--- src/rtl/matmul_engine.sv ---
// NxN unsigned matrix multiply: loads W then X (row-major), one MAC per cycle, streams R row-major.
// Latency: 2*N*N load beats, N*N*N compute cycles, N*N unload beats; in/out use valid-ready handshakes.
// Optional macro MATMUL_SAT_EN clamps results to 2^OW-1; otherwise results wrap modulo 2^OW.
module matmul_engine #(
    parameter int N  = 3,
    parameter int DW = 4,
    parameter int OW = 10
) (
    input  logic          clk,
    input  logic          rst_n,
    input  logic          start,
    input  logic          clear,
    input  logic          in_valid,
    output logic          in_ready,
    input  logic [DW-1:0] in_data,
    output logic          out_valid,
    input  logic          out_ready,
    output logic [OW-1:0] out_data,
    output logic          busy,
    output logic          done
);
    localparam int NN  = N * N;
    localparam int FW  = 2 * DW + $clog2(N);
    localparam int MW  = (FW > OW) ? FW : OW;
    localparam int IW  = $clog2(NN);
    localparam int KW  = $clog2(N);
    localparam int LCW = $clog2(2 * NN);
    localparam logic [KW-1:0]  KLAST = KW'(N - 1);
    localparam logic [IW-1:0]  ULAST = IW'(NN - 1);
    localparam logic [LCW-1:0] LLAST = LCW'(2 * NN - 1);

    typedef enum logic [1:0] {S_IDLE, S_LOAD, S_COMPUTE, S_UNLOAD} state_t;
    state_t state;

    logic [DW-1:0]  w_buf [NN];
    logic [DW-1:0]  x_buf [NN];
    logic [OW-1:0]  r_buf [NN];
    logic [LCW-1:0] load_cnt;
    logic [KW-1:0]  ci, cj, ck;
    logic [IW-1:0]  u_idx;
    logic [FW-1:0]  acc, acc_next;
    logic [2*DW-1:0] prod;
    logic [IW-1:0]  w_idx, x_idx, r_idx;
    logic [OW-1:0]  red;

    assign busy     = (state != S_IDLE);
    assign in_ready = (state == S_LOAD);

    always_comb begin
        w_idx    = IW'(ci * N + ck);
        x_idx    = IW'(ck * N + cj);
        r_idx    = IW'(ci * N + cj);
        prod     = w_buf[w_idx] * x_buf[x_idx];
        acc_next = ((ck == '0) ? '0 : acc) + FW'(prod);
`ifdef MATMUL_SAT_EN
        if (MW'(acc_next) > MW'({OW{1'b1}}))
            red = {OW{1'b1}};
        else
            red = OW'(acc_next);
`else
        red = OW'(acc_next);
`endif
    end

    // Buffers are fully rewritten by every job, so they need no reset.
    always_ff @(posedge clk) begin
        if (state == S_LOAD && in_valid) begin
            if (load_cnt < LCW'(NN))
                w_buf[IW'(load_cnt)] <= in_data;
            else
                x_buf[IW'(load_cnt - LCW'(NN))] <= in_data;
        end
        if (state == S_COMPUTE && ck == KLAST)
            r_buf[r_idx] <= red;
    end

    always_ff @(posedge clk or negedge rst_n) begin
        if (!rst_n) begin
            state     <= S_IDLE;
            load_cnt  <= '0;
            ci        <= '0;
            cj        <= '0;
            ck        <= '0;
            u_idx     <= '0;
            acc       <= '0;
            out_valid <= 1'b0;
            out_data  <= '0;
            done      <= 1'b0;
        end else begin
            done <= 1'b0;
            if (clear) begin
                state     <= S_IDLE;
                load_cnt  <= '0;
                ci        <= '0;
                cj        <= '0;
                ck        <= '0;
                u_idx     <= '0;
                acc       <= '0;
                out_valid <= 1'b0;
                out_data  <= '0;
            end else begin
                case (state)
                    S_IDLE: begin
                        if (start) begin
                            state    <= S_LOAD;
                            load_cnt <= '0;
                        end
                    end
                    S_LOAD: begin
                        if (in_valid) begin
                            if (load_cnt == LLAST) begin
                                state    <= S_COMPUTE;
                                load_cnt <= '0;
                                ci       <= '0;
                                cj       <= '0;
                                ck       <= '0;
                            end else begin
                                load_cnt <= load_cnt + 1'b1;
                            end
                        end
                    end
                    S_COMPUTE: begin
                        acc <= acc_next;
                        if (ck == KLAST) begin
                            ck <= '0;
                            if (cj == KLAST) begin
                                cj <= '0;
                                if (ci == KLAST) begin
                                    // r_buf[0] was written long ago; only the last element lands this cycle.
                                    ci        <= '0;
                                    state     <= S_UNLOAD;
                                    out_valid <= 1'b1;
                                    out_data  <= r_buf[0];
                                    u_idx     <= '0;
                                end else begin
                                    ci <= ci + 1'b1;
                                end
                            end else begin
                                cj <= cj + 1'b1;
                            end
                        end else begin
                            ck <= ck + 1'b1;
                        end
                    end
                    S_UNLOAD: begin
                        if (out_ready) begin
                            if (u_idx == ULAST) begin
                                state     <= S_IDLE;
                                out_valid <= 1'b0;
                                out_data  <= '0;
                                u_idx     <= '0;
                                done      <= 1'b1;
                            end else begin
                                u_idx    <= u_idx + 1'b1;
                                out_data <= r_buf[u_idx + 1'b1];
                            end
                        end
                    end
                    default: state <= S_IDLE;
                endcase
            end
        end
    end
endmodule

--- config.mk ---
export PLATFORM = asap7
export DESIGN_NAME = matmul_engine
export DESIGN_NICKNAME = d
export VERILOG_FILES = /design/src/rtl/matmul_engine.sv
export SDC_FILE = /design/constraint.sdc
export NUM_CORES = 1
export LEC_CHECK = 0
export BUFFER_PORTS_ARGS = -buffer_cell BUFx2_ASAP7_75t_R
export CAP_MARGIN = 20
export CORE_ASPECT_RATIO = 1.25
export CORE_MARGIN = 2
export CORE_UTILIZATION = 40
export CORNER = BC
export DETAILED_ROUTE_END_ITERATION = 12
export PLACE_DENSITY_LB_ADDON = 0.1
export SLEW_MARGIN = 20
export SYNTH_ARGS = -nofsm -noshare
export SYNTH_HDL_FRONTEND = slang
export SYNTH_SLANG_ARGS = --single-unit
--- constraint.sdc ---
# times in ps, capacitances in fF
create_clock -name clk -period 685 [get_ports clk]
set_input_delay 137 -clock clk [delete_from_list [all_inputs] [get_ports clk]]
set_output_delay 137 -clock clk [all_outputs]
set_load 2 [all_outputs]
==> run summary, run 1 <==
Dividing the final minimum period by the clock period gives 93.0%. The cell type group with the largest total delay on the critical path is adder cells. The die boundary height came out at 26.4 um. No sink is reached through more buffers than the 3 on the longest clock path.

Global routing consumed, on the M4 layer, 1.01% of the routing resources. The worst setup path is captured at a flop. Routability-driven placement finished with a final weighted congestion of 0.593. Global routing consumed, on the M2 layer, 16.4% of the routing resources. The top achievable clock speed is 1.57 GHz.

The register share of total power came out at 20.4%. Setup repair after global routing left no endpoint under its margin. The cell sitting at the root of the clock tree is a BUFx8_ASAP7_75t_R. The post-synthesis cell area is 161 sq um. The number of clock sinks came out at 201. The first detailed-routing pass took 4 iterations. Net switching is 47.0% of the power. The ratio of cells with drive above 1 in the final layout is 29.0%. The number of placed instances, taps included, is 1368.

The post-synthesis instance total came out at 1206. In the global route stage, M3 resource usage came out at 18.1%. The remaining max-slew budget at the tightest pin is 45.0%.

The clock edge transition at the registers on the reported setup and hold paths is 14 ps. The leftover overflow at the end of global routing came out at 0. Adding up every negative setup slack in the final design gives 0 ps. The internal power consumption is 1.46 mW. For this run, the register share of the synthesized area comes to 38.6%. Of the total power, the clock network draws 13.9%. The largest individual stage delay along the critical path comes from the cell DFFASRHQNx1_ASAP7_75t_R.

For the worst setup path, the data required time is 731 ps. The die is 21.9 um wide. The worst IR drop on VDD is 16800 uV. The antenna diode count is 0. The final cell count without fillers came out at 1390. The floorplan step defined a die boundary enclosing 580 sq um. The leakage power summed over all cells is 109 nW. The number of levels the H-tree was split into came out at 1. STA classifies the critical path startpoint as a flop. The multi-input combinational cell area is 89.3 sq um. After the first detailed-routing iteration, the DRC count stood at 239.

The number of setup buffers added after CTS is 0. The number of hold violations in the final report is 0. The cell taking the most area after synthesis is DFFHQNx1_ASAP7_75t_R. The area taken by flip-flops and latches came out at 62.0 sq um. The post-route antenna net violation count is 0. The post-synthesis sequential element count came out at 201. Once the floorplan was initialized, standard cells occupied 40.6% of the core. The type of the tightest min-delay check is flop to flop. The pin count of the biggest net entering global routing is 40. In this design, the stage delay of the slowest critical-path cell is 66 ps. The number of global-route vias before repair came out at 9824.

The HPWL reported at the end of detailed placement is 2760 um. The total count of max-transition violations in the final report is 0. The global routing stage identified its most utilized layer as M3. The worst-case setup margin in the final layout is 48.0 ps. The post-placement cell area is 164 sq um. Dividing the detail-routed wire length by the instance count gives 2.74 um. The net switching power figure came out at 1.30 mW. On the final layout, the worst clock skew is 7.42 ps. The DRC violations left came out at 0. The class of the most critical setup path is flop to flop.

In the final design database the tool counted 1240 nets. The cell repeated most along the worst path is FAx1_ASAP7_75t_R. The run finished with clean final reports. The critical path goes through OR2x2 > FAx1 > BUFx3 > INVx1 > OA211x2 > OR3x1 > AO31x2 > AND2x2 > XOR2x2 > XNOR2x2 > FAx1 > INVx1 > FAx1 > INVx1 > FAx1 > MAJx2 > MAJx2 > OR2x2 > AO32x1 > BUFx3 > NAND2x1 > AO221x1. The via total after detailed routing is 10.9k.

The first-pass GRT wire length is 5720 um. The cell area after layout came out at 170 sq um. Power spread over the standard cell area amounts to 16200 nW/um^2. Combinational cells account for 65.7% of the total power. The mean instance size in the synthesized netlist came out at 0.133 sq um.

After synthesis, the netlist uses 44 different library cells. The filler cell count in the final layout is 1968. The total routing usage reported by global routing came out at 7.71%.

The final routed wirelength across all metal layers came out at 3810 um. The total number of placement rows came out at 82. The area growth from synthesis to layout is 5.44%. The number of clock buffers added by TritonCTS is 13. For this run, the number of Yosys warnings is 1. The detail-routed via count per cell is 7.86. The clock period minus worst slack came out at 637 ps.

Setup violations remaining at the end of the flow were counted as 0. Buffers placed on the I/O ports in this run total 23. Yosys attributes the largest share of cell area to DFFHQNx1_ASAP7_75t_R (29%), DFFASRHQNx1_ASAP7_75t_R (9.2%), NAND2x1_ASAP7_75t_R (7.9%). Together, buffers and inverters on the worst path number 5. The worst hold-check slack came out at 39.0 ps. The max-capacitance violation count came out at 0. TritonCTS built the clock tree. In this run the count of I/O pins placed on the die edge is 24. For the pin with the worst max-slew slack, the measured transition is 176 ps.

The area of the core came out at 396 sq um. The top-area cell type share of the netlist area is 29.4%. The final core utilization is 42.9%. The worst-skew pair later-pin latency is 65 ps. The overall power after layout is 2.76 mW. The maximum fanout along the worst path came out at 15. The worst slack after detailed placement is 54.2 ps. The number of gates resized after cts came out at 0. The hold buffer count at CTS is 0. The worst path arrival time is 683 ps.
## power groups by stage
stage                     Sequential [mW]  Combinational (mW)  Clock (mW)
after floorplan                     0.557                1.58           0
after global placement              0.576                1.83           0
after detailed placement            0.576                1.83           0
after CTS                           0.562                1.83       0.387
after global routing                0.564                1.89       0.400
final                               0.561                1.81       0.383
## cells in the final DEF, fill, tap and decap left out, drive strengths merged, types with 14 or more instances in the layout
cell       netlist  routed
AND2            67      67
AND3            50      50
AND4            29      29
AO21           124     124
BUF             73      52
DFFASRHQN       39      39
DFFHQN         162     162
INV             81      84
NAND2          146     146
NOR2            77      77
OA21           111     111
OA211           22      22
OA22            21      21
OR2             15      15
OR3             25      25
TIEHI            1      39
XNOR2           16      16
XOR2            14      14
## flip-flops by register name, summed over array words and instances (netlist names)
register   flops
done           1
out_valid      1
load_cnt       5
ci             2
acc           10
x_buf         36
out_data      10
state          2
r_buf         90
ck             2
w_buf         36
u_idx          4
cj             2
## final cells by class
cell class | instances | share of cell area (%)
clock buffer | 19 | 3.03
tap | 164 | 2.82
tie | 39 | 1.01
clock inverter | 3 | 0.172
inverter | 81 | 2.16
timing repair buffer | 33 | 1.57
sequential | 201 | 36.6
multi-input combinational | 850 | 52.7
## logic make-up after synthesis
| family | Yosys count | share of synthesized area [%] |
|---|---|---|
| buffers and inverters | 154 | 5.88 |
| and+or+nand+nor | 422 | 23.4 |
| other | 1 | 0.0272 |
| AOI/OAI and AO/OA | 379 | 27.1 |
| xor gates and xnor gates | 30 | 3.03 |
| DFF | 201 | 38.6 |
| adders and majority gates | 19 | 2.05 |
## cell usage after synthesis, drive strengths merged
| library cell | number |
|---|---|
| AND2 | 67 |
| AO22 | 8 |
| AO221 | 12 |
| AOI211 | 9 |
| AO32 | 10 |
| AO31 | 11 |
| OA33 | 3 |
| OA21 | 111 |
| OA222 | 12 |
| NAND2 | 146 |
| FA | 11 |
| AOI21 | 7 |
| OA22 | 21 |
| BUF | 73 |
| OAI22 | 7 |
| OR4 | 6 |
| OA211 | 22 |
| OAI21 | 13 |
| OR3 | 25 |
| AOI22 | 2 |
| MAJ | 8 |
| TIEHI | 1 |
| DFFASRHQN | 39 |
| XOR2 | 14 |
| AND4 | 29 |
| OR5 | 4 |
| XNOR2 | 16 |
| AOI221 | 7 |
| OR2 | 15 |
| NOR2 | 77 |
| AND3 | 50 |
| DFFHQN | 162 |
| AO21 | 124 |
| AND5 | 3 |
| INV | 81 |
## routing by layer
metal	vias to the layer above	wire [um]	share of wire (%)
M1	4162	-	-
M2	6354	1470	39
M3	355	2110	55
M4	57	156	4.1
M5	0	64	1.7
M6	0	0	0
M7	-	0	0
## path summary, 6_finish.rpt
check,start,end,slack [ps],depth (start not counted)
max in group asynchronous,rst_n,u_idx[0],548,1
setup reg to reg,ck[0],acc[8],48,22
min in group asynchronous,rst_n,acc[5],96,1
hold / removal,out_data[4],out_data[4],39,1
hold reg to reg,out_data[4],out_data[4],39,1
setup / recovery,ck[0],acc[8],48,22
No activity file was read; power rests on OpenSTA's default activity.
==> run 2: changes to the inputs <==
--- a/config.mk
+++ b/config.mk
@@ -9,7 +9,7 @@
 export CAP_MARGIN = 20
 export CORE_ASPECT_RATIO = 1.25
 export CORE_MARGIN = 2
-export CORE_UTILIZATION = 40
+export CORE_UTILIZATION = 45
 export CORNER = BC
 export DETAILED_ROUTE_END_ITERATION = 12
 export PLACE_DENSITY_LB_ADDON = 0.1
==> run summary, run 2 (same netlist as run 1, synthesis figures left out) <==
Counting flops per register, the top entry is r_buf. The type of the tightest min-delay check is flop to flop. The root buffer cell chosen for the clock tree is BUFx4_ASAP7_75t_R. The die boundary height was 25.1 um (-4.9%). The setup TNS was 0 ps (unchanged). The number of stages on the worst hold path is 1 (unchanged). The number of global-route vias before repair was 9836 (+0.12%). The first-pass GRT wire length is 5600 um (-2.0%). Leaving out fill and tap cells, the most frequent cells in the layout are DFFHQNx1_ASAP7_75t_R (162), NAND2x1_ASAP7_75t_R (146), AO21x1_ASAP7_75t_R (124), OA21x2_ASAP7_75t_R (111), INVx1_ASAP7_75t_R (78).

The total number of placement rows came out at 77 (-6.1%). The detail-routed via count per cell came out at 7.83 (-0.40%). The nature of the critical path startpoint is a flop. The area of the core came out at 350 sq um (-11%).

The data required time at the worst endpoint is 743 ps (+11 ps). From synthesis to final layout, the design area changed by 5.97%. The class of the most critical setup path is flop to flop. The total length of routed M4 wires is 201 um (+29%). The clock edge transition at the registers on the reported setup and hold paths came out at 12 ps (-2 ps). The worst-skew pair later-pin latency was 74 ps (+9 ps). The worst register-to-register path ends at acc[8]. The initial standard-cell utilization of the core came out at 45.9% (+5.3 points). The DRC violations left is 0 (unchanged). The total number of nets in the final design came out at 1252 (+0.97%). The largest registers in the layout are r_buf (90), w_buf (36), x_buf (36). The clock period minus worst slack is 632 ps (-4.80 ps). The library cell used most frequently in the layout, excluding fill and tap cells, is DFFHQNx1_ASAP7_75t_R.

STA classifies the critical path endpoint as a flop. The post-placement cell area was 164 sq um (-0.27%). The number of buffers created by CTS is 24 (+11). The first-pass detailed-route iteration total came out at 4 (unchanged). The floorplan die area is 526 sq um (-9.3%).

The via total after detailed routing came out at 11.0k (+0.53%). The max-capacitance violation count came to 0 (unchanged). The number of DRC violations after detailed-routing iteration 0 is 241 (+0.84%). The portion of the clock cycle consumed by the worst path in the final layout came to 92.3% (-0.70 points).

The final setup violation count came out at 0 (unchanged). The worst-case clock skew came out at 5.58 ps (-1.83 ps). The ratio of cells with drive above 1 in the final layout is 30.3% (+1.2 points).

The number of hold violations in the final report is 0 (unchanged). The power per cell area came out at 16300 nW/um^2 (+0.47%). The die width came out at 20.9 um (-4.7%). The total count of max-transition violations in the final report is 0 (unchanged). The overall power after layout came to 2.78 mW (+0.98%). The total routed wire length on the M2 layer came to 1380 um (-6.1%). The top achievable clock speed is 1.58 GHz (+0.76%). The total routing usage reported by global routing came to 8.27% (+0.56 points).

The cell area after layout is 170 sq um (+0.51%). In this run the critical register-to-register path is launched from ck[1]. The count of buffers from port buffering is 23 (unchanged). The clock tree buffer depth came out at 3 (unchanged). The antenna diode count came out at 0 (unchanged).

The run finished with clean final reports. The routed wire length on M3 was 2030 um (-3.7%). The remaining max-slew budget at the tightest pin came out at 53.9% (+8.9 points).

The slew at the pin closest to its max-slew limit is 147 ps (-28.6 ps). The worst-case reg-to-reg path depth is 22 (unchanged). The leakage power summed over all cells is 110 nW (+0.20%). The pin count of the biggest net entering global routing is 40 (unchanged). The post-route antenna net violation count came out at 0 (unchanged). The worst path arrival time is 690 ps (+6 ps). The maximum fanout along the worst path came out at 21 (+6). The routed wirelength normalized by instance count is 2.64 um (-3.7%). The number of ports placed on the die boundary came out at 24 (unchanged). Setup repair after global routing left no endpoint under its margin. The number of clock sinks was 201 (unchanged). The CTS tree is done. The number of flip-flops in the largest register came out at 90 (unchanged).

The leftover overflow at the end of global routing is 0 (unchanged). The final routed wirelength across all metal layers came out at 3700 um (-2.8%). The HPWL reported at the end of detailed placement came out at 2650 um (-4.0%). The endpoint with the worst hold slack is out_data[4]. The number of levels the H-tree was split into was 1 (unchanged). The worst IR drop on VDD came out at 10500 uV (-37%).

The placer's final routability congestion estimate is 0.609 (+2.7%). The register-to-register setup slack came out at 53 ps (+5 ps). The startpoint identified for the worst hold timing path is out_data[4].
## run 2: final cells by class
class / instances / area (sq um)
tap: 154 / 4.49
multi-input combinational: 850 / 89.3
fill: 1781 / 180
tie: 39 / 1.71
clock inverter: 1 / 0.0437
timing repair buffer: 34 / 2.70
sequential: 201 / 62.0
clock buffer: 43 / 6.52
inverter: 81 / 3.66
## run 2: routing by layer
layer	up-vias	share of wire (%)	global-route usage [%]
M4	75	5.4	1.24
M3	397	55	19.1
M5	0	2.1	1.60
M7	-	0	0
M1	4197	-	-
M6	0	0	0
M2	6317	37	17.7
## run 2: worst max-delay path by stage
stage | start | endpoint | slack [ps] | cells after the start
2_1_floorplan | ck[0] | r_buf[1][8] | 70 | 25
3_5_place_dp | ci[0] | acc[8] | -36 | 21
3_3_place_gp | ci[0] | acc[8] | -22 | 21
6_report | ck[1] | acc[8] | 53 | 22
5_1_grt | ck[1] | acc[8] | 40 | 22
4_1_cts | ck[1] | acc[8] | 61 | 22
## run 2: metrics by stage
stage / worst slack (ps) / utilization, % / std cells / hold slack, ps
global route: 40.1 / 48.7 / 1403 / 40.3
finish: 52.8 / 48.7 / 1403 / 39.7
global placement: -22.0 / 46.7 / 1357 / 38.9
CTS: 60.6 / 48.7 / 1403 / 39.5
detailed placement: -36.0 / 46.7 / 1357 / 39.2
floorplan: 70.2 / - / 1244 / 37.0
## run 2: where the power goes
| part | internal (mW) | total, mW | switching, mW |
|---|---|---|---|
| clock | 0.238 | 0.402 | 0.164 |
| sequential | 0.508 | 0.559 | 0.0513 |
| combinational | 0.735 | 1.82 | 1.09 |
| total | 1.48 | 2.78 | 1.30 |
## run 2: what timing repair did
item                       CTS  global route
hold buffers                 0             0
setup endpoints to repair   20             0
resized for setup            0             0
setup buffers                2             0
## run 2: critical path, stage by stage (launching register included)
cell and delay, ps:
DFFASRHQNx1_ASAP7_75t_R 49, BUFx3_ASAP7_75t_R 32, XNOR2x1_ASAP7_75t_R 42, AND3x1_ASAP7_75t_R 23, OA21x2_ASAP7_75t_R 16, OR4x1_ASAP7_75t_R 24
OA211x2_ASAP7_75t_R 27, INVx1_ASAP7_75t_R 16, AND2x2_ASAP7_75t_R 21, XOR2x2_ASAP7_75t_R 25, XNOR2x2_ASAP7_75t_R 27, FAx1_ASAP7_75t_R 26
INVx1_ASAP7_75t_R 14, FAx1_ASAP7_75t_R 50, INVx1_ASAP7_75t_R 17, FAx1_ASAP7_75t_R 23, MAJx2_ASAP7_75t_R 28, MAJx2_ASAP7_75t_R 23
OR2x2_ASAP7_75t_R 17, AO32x1_ASAP7_75t_R 21, BUFx3_ASAP7_75t_R 23, NAND2x1_ASAP7_75t_R 29, AO221x1_ASAP7_75t_R 27
==> run 3: changes to the inputs <==
==> constraint.sdc (replaced) <==
# times in ps, capacitances in fF
create_clock -name clk -period 720 [get_ports clk]
set_input_delay 144 -clock clk [delete_from_list [all_inputs] [get_ports clk]]
set_output_delay 144 -clock clk [all_outputs]
set_load 2 [all_outputs]
==> run summary, run 3 (same netlist as run 1, synthesis figures left out) <==
The total count of max-transition violations in the final report is 0 (unchanged). The critical path is of the flop to flop type. The number of buffers created by CTS was 24 (unchanged). The worst-case clock skew is 6.17 ps (+0.585 ps). The portion of the clock cycle consumed by the worst path in the final layout came to 91.3% (-0.98 points). The number of levels the H-tree was split into came to 1 (unchanged). The HPWL reported at the end of detailed placement is 2650 um (about the same). The number of hold violations in the final report is 0 (unchanged).

The total number of placement rows is 77 (unchanged). The register share of total power is 20.2% (about the same). The number of ports placed on the die boundary came to 24 (unchanged).

The final setup violation count came out at 0 (unchanged). The data required time at the worst endpoint came to 776 ps (+34 ps). The start point of the critical path is ci[0]. The detail-routed via count per cell was 7.90 (+0.86%). The count of buffers from port buffering is 23 (unchanged). The initial standard-cell utilization of the core is 45.9% (unchanged). The clock tree buffer depth is 3 (unchanged). The clock period minus worst slack came to 657 ps (+25.2 ps). The slew at the pin closest to its max-slew limit came to 140 ps (-7.47 ps).

The placer's final routability congestion estimate is 0.585 (-3.9%). The first-pass detailed-route iteration total is 4 (unchanged). The number of DRC violations after detailed-routing iteration 0 came out at 231 (-4.1%). Ranked by flip-flop count, first place goes to r_buf. The largest registers in the layout are r_buf (90), w_buf (36), x_buf (36).

The maximum fanout along the worst path is 15 (-29%). The number of clock sinks came out at 201 (unchanged). The clock group share of total power is 14.0% (-0.4 points). The cell area after layout came out at 170 sq um (-0.31%).

The flow ran to the end, and the final reports show no timing, DRC or antenna violations. The clock root buffer is BUFx4_ASAP7_75t_R. The number of flip-flops in the largest register came out at 90 (unchanged). The post-route antenna net violation count was 0 (unchanged).

The internal power consumption was 1.39 mW (-6.1%). The filler cell count in the final layout came out at 1851 (+3.9%). The overall power after layout is 2.63 mW (-5.4%). The number of gates resized after cts came out at 0 (unchanged). The worst-case setup margin in the final layout came out at 62.6 ps (+9.76 ps).

The combinational power share came out at 65.8% (+0.3 points). The commonest non-fill, non-tap cell in the layout is DFFHQNx1_ASAP7_75t_R. The tightest min-delay check is of the flop to flop type. The die width is 20.9 um (unchanged).

The net switching power figure is 1.24 mW (-4.6%). The max-capacitance violation count is 0 (unchanged). The via total after detailed routing is 11.1k (+0.72%). The top achievable clock speed came out at 1.52 GHz (-3.8%). The die boundary height came out at 25.1 um (unchanged). The pin count of the biggest net entering global routing is 40 (unchanged). The number of global-route vias before repair came out at 9910 (+0.75%). The launching point of the worst reg2reg path is ci[0]. The ratio of cells with drive above 1 in the final layout is 30.2% (-0.11 points). The area of the core came out at 350 sq um (unchanged). The first-pass GRT wire length is 5640 um (+0.61%). The final routed wirelength across all metal layers came out at 3730 um (+0.78%).

The routed wirelength normalized by instance count came out at 2.66 um (+0.93%). The floorplan die area came to 526 sq um (unchanged). The switching share of power is 47.2% (+0.40 points). The worst path arrival time came out at 714 ps (+24 ps). The worst hold-check slack came to 38.8 ps (-0.919 ps).

The clock edge transition at the registers on the reported setup and hold paths is 13 ps (about the same). The nature of the critical path startpoint is a flop. The remaining max-slew budget at the tightest pin is 56.3% (+2.3 points). The type of element capturing the critical path is a flop. The leftover overflow at the end of global routing was 0 (unchanged).

The top cell types in the final layout, fill and taps aside, are DFFHQNx1_ASAP7_75t_R (162), NAND2x1_ASAP7_75t_R (146), AO21x1_ASAP7_75t_R (124), OA21x2_ASAP7_75t_R (111), INVx1_ASAP7_75t_R (78). The total number of nets in the final design is 1250 (-0.16%). The worst-skew pair later-pin latency came to 74 ps (about the same). The antenna diode count came out at 0 (unchanged). The post-placement cell area is 164 sq um (-0.14%). Setup repair after global routing left no endpoint under its margin. The final cell count without fillers was 1401 (-0.14%).

The CTS tree is done. In this run the most critical hold path is launched from out_data[5]. The power per cell area came out at 15500 nW/um^2 (-5.1%).

The total routing usage reported by global routing came out at 8.31% (+0.040 points). The worst slack after detailed placement is -25.0 ps (+10.9 ps). The worst IR drop on VDD is 13000 uV (+24%). The area growth from synthesis to layout is 5.65%. The DRC violations left came out at 0 (unchanged). The post-placement cell count is 1355 (-0.15%). The leakage power summed over all cells came to 109 nW (-0.65%).
==> run 3: changes by cell type in the layout (fill, tap and decap cells not counted) <==
cell and delta:
BUFx4f_ASAP7_75t_R +1, INVx3_ASAP7_75t_R +1, BUFx5_ASAP7_75t_R -1, BUFx12_ASAP7_75t_R -2, BUFx6f_ASAP7_75t_R -1, BUFx3_ASAP7_75t_R -1
BUFx4_ASAP7_75t_R +1
==> run 3: power by group through the flow <==
stage               registers (mW)  logic (mW)  clock network, mW
finish                       0.531        1.73              0.370
global route                 0.533        1.80              0.388
detailed placement           0.544        1.73                  0
CTS                          0.531        1.74              0.372
floorplan                    0.529        1.51                  0
global placement             0.544        1.72                  0
==> run 3: routing by layer <==
layer | track usage [%] | vias to the layer above | wire [um]
M7 | 0 | - | 0
M6 | 0 | 0 | 0
M5 | 1.42 | 0 | 61
M4 | 1.29 | 67 | 201
M3 | 19.2 | 417 | 2060
M2 | 17.9 | 6388 | 1410
M1 | - | 4193 | -
==> run 3: what timing repair did <==
action	CTS	global route
setup buffers	2	0
hold endpoints to repair	0	0
hold buffers	0	0
setup endpoints to repair	6	0
==> run 3: stage by stage <==
| stage | setup TNS (ps) | util, % |
|---|---|---|
| after floorplan | 0 | - |
| after global placement | -22.5 | 46.7 |
| after detailed placement | -83.7 | 46.7 |
| after CTS | 0 | 48.5 |
| after global routing | 0 | 48.5 |
| final | 0 | 48.5 |
==> run 3: final timing paths <==
check                         endpoint  slack (ps)  cells past startpoint
max                             acc[8]          63                     20
min                        out_data[5]          39                      1
max reg2reg                     acc[8]          63                     20
min reg2reg                out_data[5]          39                      1
max in group asynchronous       acc[8]         594                      1
min in group asynchronous  load_cnt[1]          93                      1
==> run 3: final cells by class <==
type / count / area (sq um) / area share, %
tie cells: 39 / 1.71 / 1.00
repair buffers: 32 / 2.46 / 1.45
inverters: 81 / 3.66 / 2.15
clock inverters: 2 / 0.117 / 0.0686
flip-flops and latches: 201 / 62.0 / 36.5
clock buffers: 42 / 6.15 / 3.62
multi-input cells: 850 / 89.3 / 52.6
well taps: 154 / 4.49 / 2.64
==> run 3: worst max-delay path: stages, from the launching register on <==
cell and delay [ps]:
DFFASRHQNx1_ASAP7_75t_R 45, BUFx3_ASAP7_75t_R 26, OR2x2_ASAP7_75t_R 22, FAx1_ASAP7_75t_R 42, BUFx3_ASAP7_75t_R 23, BUFx3_ASAP7_75t_R 16, NAND2x1_ASAP7_75t_R 6, OA211x2_ASAP7_75t_R 27
AO21x1_ASAP7_75t_R 16, AND3x1_ASAP7_75t_R 13, OR4x2_ASAP7_75t_R 39, AND3x1_ASAP7_75t_R 22, FAx1_ASAP7_75t_R 41, XNOR2x2_ASAP7_75t_R 33, FAx1_ASAP7_75t_R 64, MAJx2_ASAP7_75t_R 32
MAJx2_ASAP7_75t_R 23, OR2x2_ASAP7_75t_R 17, AO32x1_ASAP7_75t_R 51, NAND2x1_ASAP7_75t_R 44, AO221x1_ASAP7_75t_R 27
